<file path="src/rtl/var_bw_mac_if.sv">
// Handshake bundle between the multiplier, the accumulation stage and its consumer.
// The slave side is the accumulator; the master side is the upstream and downstream logic.
interface var_bw_mac_if #(
  parameter int GUARD = 8,
  parameter int CNT_W = 16
);
  logic                 in_valid;
  logic                 in_ready;
  logic                 para_mode;
  logic [31:0]          p;
  logic                 last;
  logic                 out_valid;
  logic                 out_ready;
  logic [32+GUARD-1:0]  acc_out;
  logic [CNT_W-1:0]     cnt_out;
  logic                 mode_out;
  logic                 ovf;

  modport master (
    output in_valid, para_mode, p, last, out_ready,
    input  in_ready, out_valid, acc_out, cnt_out, mode_out, ovf
  );

  modport slave (
    input  in_valid, para_mode, p, last, out_ready,
    output in_ready, out_valid, acc_out, cnt_out, mode_out, ovf
  );
endinterface

</file>
<file path="src/rtl/var_bw_mac_acc.sv">
// Packet accumulator for the variable bit-width multiplier: one 40-bit-ish sum or two
// independent 16-bit lanes. Define VAR_BW_MAC_SAT_EN to clamp on overflow instead of wrapping.
module var_bw_mac_acc #(
  parameter int GUARD = 8,
  parameter int CNT_W = 16
) (
  input  logic           clk,
  input  logic           rst_n,
  var_bw_mac_if.slave    bus
);
  localparam int ACC_W  = 32 + GUARD;
  localparam int LANE_W = 16 + GUARD / 2;

  typedef enum logic [1:0] {IDLE, ACC, DONE} state_t;

  state_t              state_reg, state_next;
  logic [ACC_W-1:0]    acc_reg, acc_next;
  logic [CNT_W-1:0]    cnt_reg, cnt_next;
  logic                mode_reg, mode_next;
  logic                ovf_reg, ovf_next;

  logic                beat_fire;
  logic                out_fire;
  logic                in_ready_int;
  logic                out_valid_int;

  logic [ACC_W:0]      wide_sum;
  logic [ACC_W-1:0]    wide_res;
  logic                wide_carry;
  logic [ACC_W-1:0]    wide_load;
  logic [2*LANE_W-1:0] lane_res;
  logic [2*LANE_W-1:0] lane_load;
  logic [1:0]          lane_carry;

  assign beat_fire = bus.in_valid && in_ready_int;
  assign out_fire  = out_valid_int && bus.out_ready;

  // Full-width path: zero-extended product added to the whole accumulator.
  assign wide_sum   = {1'b0, acc_reg} + {{(ACC_W-31){1'b0}}, bus.p};
  assign wide_carry = wide_sum[ACC_W];
  assign wide_load  = {{GUARD{1'b0}}, bus.p};
`ifdef VAR_BW_MAC_SAT_EN
  assign wide_res   = wide_carry ? {ACC_W{1'b1}} : wide_sum[ACC_W-1:0];
`else
  assign wide_res   = wide_sum[ACC_W-1:0];
`endif

  // Packed path: lane 0 takes p[15:0], lane 1 takes p[31:16], no carry between them.
  genvar gi;
  generate
    for (gi = 0; gi < 2; gi++) begin : g_lane
      logic [LANE_W:0] sum;
      assign sum = {1'b0, acc_reg[gi*LANE_W +: LANE_W]}
                 + {{(LANE_W-15){1'b0}}, bus.p[gi*16 +: 16]};
      assign lane_carry[gi] = sum[LANE_W];
      assign lane_load[gi*LANE_W +: LANE_W] = {{(LANE_W-16){1'b0}}, bus.p[gi*16 +: 16]};
`ifdef VAR_BW_MAC_SAT_EN
      assign lane_res[gi*LANE_W +: LANE_W] = sum[LANE_W] ? {LANE_W{1'b1}} : sum[LANE_W-1:0];
`else
      assign lane_res[gi*LANE_W +: LANE_W] = sum[LANE_W-1:0];
`endif
    end
  endgenerate

  // State register
  always_ff @(posedge clk or negedge rst_n) begin
    if (!rst_n) begin
      state_reg <= IDLE;
    end else begin
      state_reg <= state_next;
    end
  end

  // Next-state logic
  always_comb begin
    state_next = state_reg;
    case (state_reg)
      IDLE:    if (beat_fire) state_next = bus.last ? DONE : ACC;
      ACC:     if (beat_fire && bus.last) state_next = DONE;
      DONE:    if (out_fire) state_next = IDLE;
      default: state_next = IDLE;
    endcase
  end

  // Output logic: handshake flags come from the state alone
  always_comb begin
    in_ready_int  = 1'b1;
    out_valid_int = 1'b0;
    case (state_reg)
      IDLE:    in_ready_int = 1'b1;
      ACC:     in_ready_int = 1'b1;
      DONE: begin
        in_ready_int  = 1'b0;
        out_valid_int = 1'b1;
      end
      default: in_ready_int = 1'b1;
    endcase
  end

  // Datapath next values; the first beat of a packet loads rather than adds
  always_comb begin
    acc_next  = acc_reg;
    cnt_next  = cnt_reg;
    mode_next = mode_reg;
    ovf_next  = ovf_reg;
    if (beat_fire) begin
      if (state_reg == IDLE) begin
        acc_next  = bus.para_mode ? lane_load : wide_load;
        cnt_next  = {{(CNT_W-1){1'b0}}, 1'b1};
        mode_next = bus.para_mode;
        ovf_next  = 1'b0;
      end else begin
        acc_next  = mode_reg ? lane_res : wide_res;
        cnt_next  = (&cnt_reg) ? cnt_reg : cnt_reg + 1'b1;
        ovf_next  = ovf_reg | (mode_reg ? (|lane_carry) : wide_carry);
      end
    end
  end

  always_ff @(posedge clk or negedge rst_n) begin
    if (!rst_n) begin
      acc_reg  <= '0;
      cnt_reg  <= '0;
      mode_reg <= 1'b0;
      ovf_reg  <= 1'b0;
    end else begin
      acc_reg  <= acc_next;
      cnt_reg  <= cnt_next;
      mode_reg <= mode_next;
      ovf_reg  <= ovf_next;
    end
  end

  assign bus.in_ready  = in_ready_int;
  assign bus.out_valid = out_valid_int;
  assign bus.acc_out   = acc_reg;
  assign bus.cnt_out   = cnt_reg;
  assign bus.mode_out  = mode_reg;
  assign bus.ovf       = ovf_reg;
endmodule
</file>
<file path="src/flat_wrapper.sv">
// flat-port wrapper written by rule: the top's interface ports become plain ports
module var_bw_mac_acc_flat 
#(
  parameter int GUARD = 8,
  parameter int CNT_W = 16
)
  (clk, rst_n, bus_in_valid, bus_para_mode, bus_p, bus_last, bus_out_ready, bus_in_ready, bus_out_valid, bus_acc_out, bus_cnt_out, bus_mode_out, bus_ovf);
  var_bw_mac_if #(.GUARD(GUARD), .CNT_W(CNT_W)) bus_i ();
  input  logic clk;
  input  logic rst_n;
  input wire logic [$bits(bus_i.in_valid)-1:0] bus_in_valid;
  input wire logic [$bits(bus_i.para_mode)-1:0] bus_para_mode;
  input wire logic [$bits(bus_i.p)-1:0] bus_p;
  input wire logic [$bits(bus_i.last)-1:0] bus_last;
  input wire logic [$bits(bus_i.out_ready)-1:0] bus_out_ready;
  output wire logic [$bits(bus_i.in_ready)-1:0] bus_in_ready;
  output wire logic [$bits(bus_i.out_valid)-1:0] bus_out_valid;
  output wire logic [$bits(bus_i.acc_out)-1:0] bus_acc_out;
  output wire logic [$bits(bus_i.cnt_out)-1:0] bus_cnt_out;
  output wire logic [$bits(bus_i.mode_out)-1:0] bus_mode_out;
  output wire logic [$bits(bus_i.ovf)-1:0] bus_ovf;
  assign bus_i.in_valid = bus_in_valid;
  assign bus_i.para_mode = bus_para_mode;
  assign bus_i.p = bus_p;
  assign bus_i.last = bus_last;
  assign bus_i.out_ready = bus_out_ready;
  assign bus_in_ready = bus_i.in_ready;
  assign bus_out_valid = bus_i.out_valid;
  assign bus_acc_out = bus_i.acc_out;
  assign bus_cnt_out = bus_i.cnt_out;
  assign bus_mode_out = bus_i.mode_out;
  assign bus_ovf = bus_i.ovf;
  var_bw_mac_acc #(.GUARD(GUARD), .CNT_W(CNT_W)) u_core (.clk(clk), .rst_n(rst_n), .bus(bus_i));
endmodule
</file>
<file path="config.mk">
export PLATFORM = ihp-sg13g2
export DESIGN_NAME = var_bw_mac_acc_flat
export DESIGN_NICKNAME = d
export VERILOG_FILES = /design/src/rtl/var_bw_mac_if.sv /design/src/rtl/var_bw_mac_acc.sv /design/src/flat_wrapper.sv
export SDC_FILE = /design/constraint.sdc
export NUM_CORES = 1
export LEC_CHECK = 0
export BUFFER_PORTS_ARGS = -buffer_cell sg13g2_buf_2
export CORE_MARGIN = 20
export CORE_UTILIZATION = 45
export CTS_CLUSTER_SIZE = 5
export DETAILED_ROUTE_END_ITERATION = 12
export PLACE_DENSITY = 0.67
export REMOVE_ABC_BUFFERS = 1
export SYNTH_ARGS = -nofsm -noshare
export SYNTH_HDL_FRONTEND = slang
export SYNTH_SLANG_ARGS = --single-unit
</file>
<file path="constraint.sdc">
create_clock -name clk -period 4.25 [get_ports clk]
set_clock_uncertainty 0.05 [all_clocks]
set_input_delay 0.2125 -clock clk [delete_from_list [all_inputs] [get_ports clk]]
set_output_delay 0.2125 -clock clk [all_outputs]
set_load 0.05 [all_outputs]
</file>
==> results.yml, run 1 <==
global_routing:
  grt_remaining_overflow: 0
  grt_pass1_vias: 7217
  grt_max_degree: 17
  grt_pass1_wl_um: 46610
  antenna_found_initial: 0
  grt_usage_pct: 9.388
timing:
  grt_setup_unrepaired: "false"
  fin_tns_setup_ns: 0
  period_share_pct: 59.75
  hold_ws_ns: 0.02321
  hold_viol_final: 0
  drv_fanout: 1
  maxSlewHeadroom_pct: 82.55
  fmax_mhz: 393.8
  slew_violations: 0
  layout_min_cycle_time_ns: 2.540
  worst_pin_slew_ns: 0.4375
  setup_viol: 0
  setup_ws_ns: 1.711
worst_setup_path:
  critPathMaxStageDelay_ns: 0.38
  path_cells: "nand3_1 > a221oi_1 > a221oi_1 > a21oi_2 > o21ai_1 > a21o_1 > nand3_1 > nand4_1 > and4_1 > nor3_2 > mux2_1 > nand2_1"
  worstPathRequired_ns: 4.37
  r2r_end: "u_core.bus.acc_out[29]"
  path_class: "flip-flop to flip-flop"
  slowest_stage: "a221oi_1"
  worstReg2RegStart: "u_core.bus.acc_out[0]"
  worst-path-max-fanout: 6
  startpoint: "u_core.bus.acc_out[0]"
  crit_arrival_ns: 2.66
  end_kind: "flip-flop"
  rrSetupSlack_ns: 1.71
  worst_setup_path_start_kind: "flip-flop"
  ff2ff_path_depth: 12
finish:
  layout_common_cells: "o21ai_1, nand2_1, nor2_1"
  final_common_cell: "o21ai_1"
  final_nets: 1185
  areaGrowthSynthToFinish_pct: 11.08
  drive_above_1_share_pct: 11.31
  largest_reg_flops: 40
  insertedDiodeCount: 0
  instances_no_fill: 1149
synthesis:
  synth_seq_cells: 60
  syn_area_mm2: 0.01220
  avgSynthCellArea_um2: 11.68
  synth.distinct_cells: 38
  yosys_warnings: 1
  ys_seq_area_share_pct: 24.10
  synthesis.instances: 1044
routing:
  vias: 7461
  vias_per_cell: 6.493
  drt_iter0_markers: 397
  routed_wl_um: 29690
  ant_nets: 0
  wl_per_cell_um: 25.84
  remaining_drc_errors: 0
  drt_pass1_iterations: 5
min_path:
  hold_class: "input port to flip-flop"
  min_path_cells: 2
  min_from: "bus_out_ready"
  min_to: "u_core.state_reg[1]"
clock_network:
  clk_pin_slew_ns: 0.03
  cts_inserted_buffers: 17
  postCtsSetupRepairBufs: 0
  htree_levels: 4
  clock_sinks: 60
  cts_tree: "done"
  cts.repair.resized: 0
  clock_latency_ns: 0.30
  ctsHoldBuffers: 0
  cts-root-buf: "buf_8"
  clock_path_buffers: 2
placed_design:
  dp.cells: 1128
  io_buffer_count: 97
  dp_hpwl_um: 23830
  pre_cts_ws_ns: 1.698
  gp_congestion: 0.5228
pwr:
  max-vdd-ir-drop_mv: 5.925
  p_total_mw: 3.901
  p_per_area_mw_per_mm2: 287.9
  cellLeakagePower_nw: 833.2
floorplan:
  die_area_mm2: 0.04187
  tap_cells: 0
  core_mm2: 0.02606
  num_rows: 42
  die_w_um: 204.6
  start_util_pct: 46.80
  ioPinCount: 98
  die_h_um: 204.6
run_status:
  violations: "fanout limit"
  status: "finished, violations left"
run:
  maxCapViolCount: 0
cell families after synthesis:
group,count (synthesis),synth area share [%]
buffers and inverters,166,10.74
AOI/OAI and AO/OA,315,25.97
DFF,60,24.10
muxes,22,3.273
xor gates and xnor gates,49,5.832
and+or+nand+nor,432,30.08
power breakdown:
| part | internal (mW) | switching (mW) | total, mW |
|---|---|---|---|
| registers | 1.01 | 0.162 | 1.17 |
| logic | 0.687 | 1.25 | 1.94 |
| clock network | 0.565 | 0.228 | 0.794 |
| total | 2.26 | 1.64 | 3.90 |
synthesized netlist by cell type (all sizes together):
cell type / count / area, um^2
a21o: 21 / 268.5
nor2b: 14 / 127.0
and3: 3 / 38.10
nand3: 56 / 508.0
nor2: 101 / 743.9
or4: 1 / 14.52
nand4: 12 / 130.6
or2: 19 / 172.4
xnor2: 42 / 609.6
nand3b: 8 / 101.6
buf: 110 / 1003
mux2: 22 / 399.2
inv: 56 / 306.6
nor3: 40 / 377.4
nor4: 11 / 119.8
dfrbpq: 60 / 2939
a221oi: 29 / 420.9
o21ai: 144 / 1306
and2: 20 / 183.3
and4: 4 / 61.69
a22oi: 32 / 347.2
nand2: 124 / 907.2
a21oi: 89 / 823.7
nand2b: 16 / 145.2
xor2: 7 / 101.6
or3: 3 / 38.10
final cells by class:
class / instances / area, um^2
sequential: 60 / 2939
fill: 1638 / 12510
clock buffer: 17 / 749.3
timing repair buffer: 194 / 1584
clock inverter: 4 / 21.77
inverter: 56 / 306.6
multi-input combinational: 818 / 7947
per-stage QoR:
| step | util [%] | area [um^2] |
|---|---|---|
| 2_1_floorplan | - | 11190 |
| 5_1_grt | 51.98 | 13550 |
| 4_1_cts | 51.98 | 13550 |
| 3_3_place_gp | 49.03 | 12780 |
| 6_report | 51.98 | 13550 |
| 3_5_place_dp | 49.03 | 12780 |
worst max-delay path by stage:
stage                                        end  slack (ns)  cells past startpoint
after global routing      u_core.bus.acc_out[29]        1.49                     12
after CTS                 u_core.bus.cnt_out[11]        1.69                     14
after floorplan            u_core.bus.cnt_out[7]        1.48                      8
final                     u_core.bus.acc_out[29]        1.71                     12
after global placement    u_core.bus.acc_out[29]        1.77                     13
after detailed placement  u_core.bus.acc_out[29]        1.70                     13
critical path, delay by kind of cell, from the launching register on:
family / cells / cell delay [ns]
flops: 1 / 0.23
mux: 1 / 0.17
simple gates: 6 / 0.71
compound gates: 5 / 1.25
metal layers:
metal | track usage [%] | wire length (um)
Metal5 | 0 | 9
Metal4 | 0.2001 | 1100
Metal3 | 15.56 | 13730
Metal2 | 22.55 | 14850
(Power assumes the default switching activity.)
==> run 2: changes to the inputs <==
--- a/config.mk
+++ b/config.mk
@@ -5,12 +5,13 @@
 export SDC_FILE = /design/constraint.sdc
 export NUM_CORES = 1
 export LEC_CHECK = 0
+export ABC_AREA = 1
 export BUFFER_PORTS_ARGS = -buffer_cell sg13g2_buf_2
 export CORE_MARGIN = 20
 export CORE_UTILIZATION = 45
 export CTS_CLUSTER_SIZE = 5
 export DETAILED_ROUTE_END_ITERATION = 12
-export PLACE_DENSITY = 0.67
+export PLACE_DENSITY = 0.69
 export REMOVE_ABC_BUFFERS = 1
 export SYNTH_ARGS = -nofsm -noshare
 export SYNTH_HDL_FRONTEND = slang
==> constraint.sdc (replaced) <==
create_clock -name clk -period 2.7 [get_ports clk]
set_clock_uncertainty 0.05 [all_clocks]
set_input_delay 0.135 -clock clk [delete_from_list [all_inputs] [get_ports clk]]
set_output_delay 0.135 -clock clk [all_outputs]
set_load 0.05 [all_outputs]
==> run 2 against run 1 <==
  * The flow still finishes with violations (fanout limit)
  * Highest routed layer is now Metal4
  * Critical path type is now input port to flip-flop
  * Sequential share of layout area up 4.3 points
  * Cell count down 15%
  * Largest cell class unchanged
  * Routed wire length down 27%
  * Via count down 25%
  * Sequential power up 41%
==> results.yml, run 2 <==
finish:
  final_nets: 1017
  areaGrowthSynthToFinish_pct: 18.54
  nFillCells: 1243
  largest_reg_flops: 40
  layout_common_cells: "nand2_1, inv_1, nor2_1"
  final_common_cell: "nand2_1"
  insertedDiodeCount: 0
  instances_no_fill: 981
  drive_above_1_share_pct: 18.25
  fin_area_mm2: 0.01129
floorplan:
  die_area_mm2: 0.03440
  start_util_pct: 46.98
  num_rows: 37
  die_w_um: 185.5
  die_h_um: 185.5
  ioPinCount: 98
  core_mm2: 0.02027
  tap_cells: 0
synthesis:
  ys.flop_type: "dfrbpq_1"
  muxShareOfSynthArea_pct: 0
  synth_common_cells: "nand2_1, inv_1, nor2_1"
  synthSimpleGateAreaFrac_pct: 37.67
  synth.top_cell.area_share_pct: 30.87
  yosys-top-cells-area: "dfrbpq_1, nand2_1, nor2_1"
  avgSynthCellArea_um2: 11.22
  synth_compound_area_share_pct: 18.24
  synthXorXnorAreaFrac_pct: 3.658
  yosysMostFrequentCell: "nand2_1"
  synth_area_leader_cell: "dfrbpq_1"
  synth_seq_cells: 60
  synth.distinct_cells: 31
  synth_comb_area_leader: "simple AND/OR/NAND/NOR gates"
  syn_area_mm2: 0.009524
  yosys_warnings: 1
  ys_seq_area_share_pct: 30.87
  synthesis.instances: 849
routing:
  ant_nets: 0
  wl_metal3_um: 9971
  drt_pass1_iterations: 4
  remaining_drc_errors: 0
  drt_iter0_markers: 261
  routed_wl_um: 21590
  wl_per_cell_um: 22.01
  wl_metal4_um: 347
  wl_metal2_um: 11270
  vias_per_cell: 5.737
  vias: 5628
global_routing:
  grt_remaining_overflow: 0
  grt_usage_pct: 8.601
  antenna_found_initial: 0
  grt_pass1_wl_um: 34560
  grt_max_degree: 17
  grt_pass1_vias: 5690
worst_setup_path:
  worst-path-max-fanout: 6
  critical-path-top-delay-family: "simple AND/OR/NAND/NOR gates"
  path_buf_inv: 3
  worst_setup_path_start_kind: "input port"
  path_class: "input port to flip-flop"
  critPathMaxStageDelay_ns: 0.34
  end_kind: "flip-flop"
  crit_top_cell: "nand2_2"
  slowest_stage: "dlygate4sd3_1"
  worstPathRequired_ns: 2.81
  crit_arrival_ns: 2.50
min_path:
  hold_class: "input port to flip-flop"
timing:
  setup_ws_ns: 0.3141
  slew_violations: 0
  period_share_pct: 88.37
  grt_setup_unrepaired: "false"
  hold_viol_final: 0
  setup_viol: 0
  maxSlewHeadroom_pct: 82.00
  fmax_mhz: 419.1
  fin_tns_setup_ns: 0
  worst_pin_slew_ns: 0.4514
  layout_min_cycle_time_ns: 2.386
  drv_fanout: 1
run:
  maxCapViolCount: 0
clock_network:
  cts_inserted_buffers: 17
  clk_pin_slew_ns: 0.03
  htree_levels: 4
  clock_latency_ns: 0.29
  cts-root-buf: "buf_8"
  cts.repair.resized: 0
  cts_tree: "done"
  clock_path_buffers: 2
  clock_sinks: 60
pwr:
  p_per_area_mw_per_mm2: 421.9
  cellLeakagePower_nw: 611.5
  max-vdd-ir-drop_mv: 9.701
run_status:
  violations: "fanout limit"
  status: "finished, violations left"
placed_design:
  pre_cts_ws_ns: 0.3456
  dp.cells: 956
  gp_congestion: 0.5375
  dp_hpwl_um: 17270
  place_area_mm2: 0.01045
  io_buffer_count: 97
-- run 2: cell types whose count changed after synthesis, sizes merged, moves of 29 or more --
cell / delta
nor3: -38
nand2: +86
o21ai: -76
xnor2: -29
buf: -88
inv: +74
-- run 2: what timing repair did --
| action | in CTS | in global routing |
|---|---|---|
| setup buffers | 0 | 0 |
| endpoints found under the hold margin | 3 | 0 |
| hold buffers | 4 | 0 |
-- run 2: final cells by class --
| class | count | area (um^2) | share of cell area, % |
|---|---|---|---|
| multi-input combinational | 637 | 5674 | 50.26 |
| sequential | 60 | 2939 | 26.04 |
| timing repair buffer | 133 | 1178 | 10.43 |
| clock buffer | 17 | 749.3 | 6.638 |
| inverter | 130 | 727.6 | 6.445 |
| clock inverter | 4 | 21.77 | 0.1929 |
-- run 2: cell families (layout without fill, tap and decap cells) --
| kind of cell | Yosys count | after routing |
|---|---|---|
| and+or+nand+nor | 437 | 437 |
| AOI/OAI and AO/OA | 176 | 176 |
| buffers and inverters | 152 | 284 |
| xor gates and xnor gates | 24 | 24 |
| DFF | 60 | 60 |
-- run 2: worst paths after layout --
check | from | end | slack (ns) | cells past startpoint
max | bus_p[0] | u_core.bus.acc_out[39] | 0.31 | 28
min | bus_p[14] | u_core.bus.acc_out[14] | 0.02 | 3
max reg2reg | u_core.bus.cnt_out[0] | u_core.bus.cnt_out[5] | 0.32 | 26
min reg2reg | u_core.state_reg[1] | u_core.state_reg[0] | 0.22 | 1
max in group asynchronous | rst_n | u_core.bus.acc_out[28] | 1.87 | 4
min in group asynchronous | rst_n | u_core.bus.cnt_out[5] | 0.18 | 2
-- run 2: layer usage --
| metal | GRT usage, % | part of all wire (%) | vias up |
|---|---|---|---|
| Metal3 | 14.14 | 46 | 68 |
| Metal2 | 20.96 | 52 | 2525 |
| Metal5 | 0 | 0 | - |
| Metal1 | - | - | 3035 |
| Metal4 | 0.05267 | 1.6 | 0 |
-- run 2: worst register-to-register path, stage delays in order (launching register included) --
cell,delay [ns]
dfrbpq_1,0.22
nand2_1,0.10
nor2_2,0.10
inv_2,0.04
nor2b_2,0.06
nand2_1,0.09
nor2_2,0.08
inv_2,0.04
nor2_2,0.06
and2_1,0.10
inv_2,0.03
nor2_1,0.08
inv_1,0.07
nor2_2,0.09
inv_2,0.04
nor2_2,0.06
inv_2,0.04
nor2_2,0.06
inv_2,0.04
nor2_2,0.08
nand2_2,0.06
nor2_1,0.10
nand3_1,0.10
nand2_2,0.09
buf_1,0.18
a22oi_1,0.11
a21oi_1,0.07
-- run 2: per-stage QoR --
step / hold WS (ns) / power (mW) / utilization, %
finish: 0.02145 / 4.763 / 55.68
detailed placement: 0.2145 / 3.522 / 51.56
floorplan: 0.1663 / 3.019 / -
global placement: 0.2134 / 3.514 / 51.56
global route: 0.01050 / 5.041 / 55.68
CTS: 0.01291 / 4.780 / 55.68
-- run 2: report_power, final --
part / switching (mW) / internal [mW]
clock network: 0.349 / 0.889
logic: 1.25 / 0.626
registers: 0.166 / 1.49
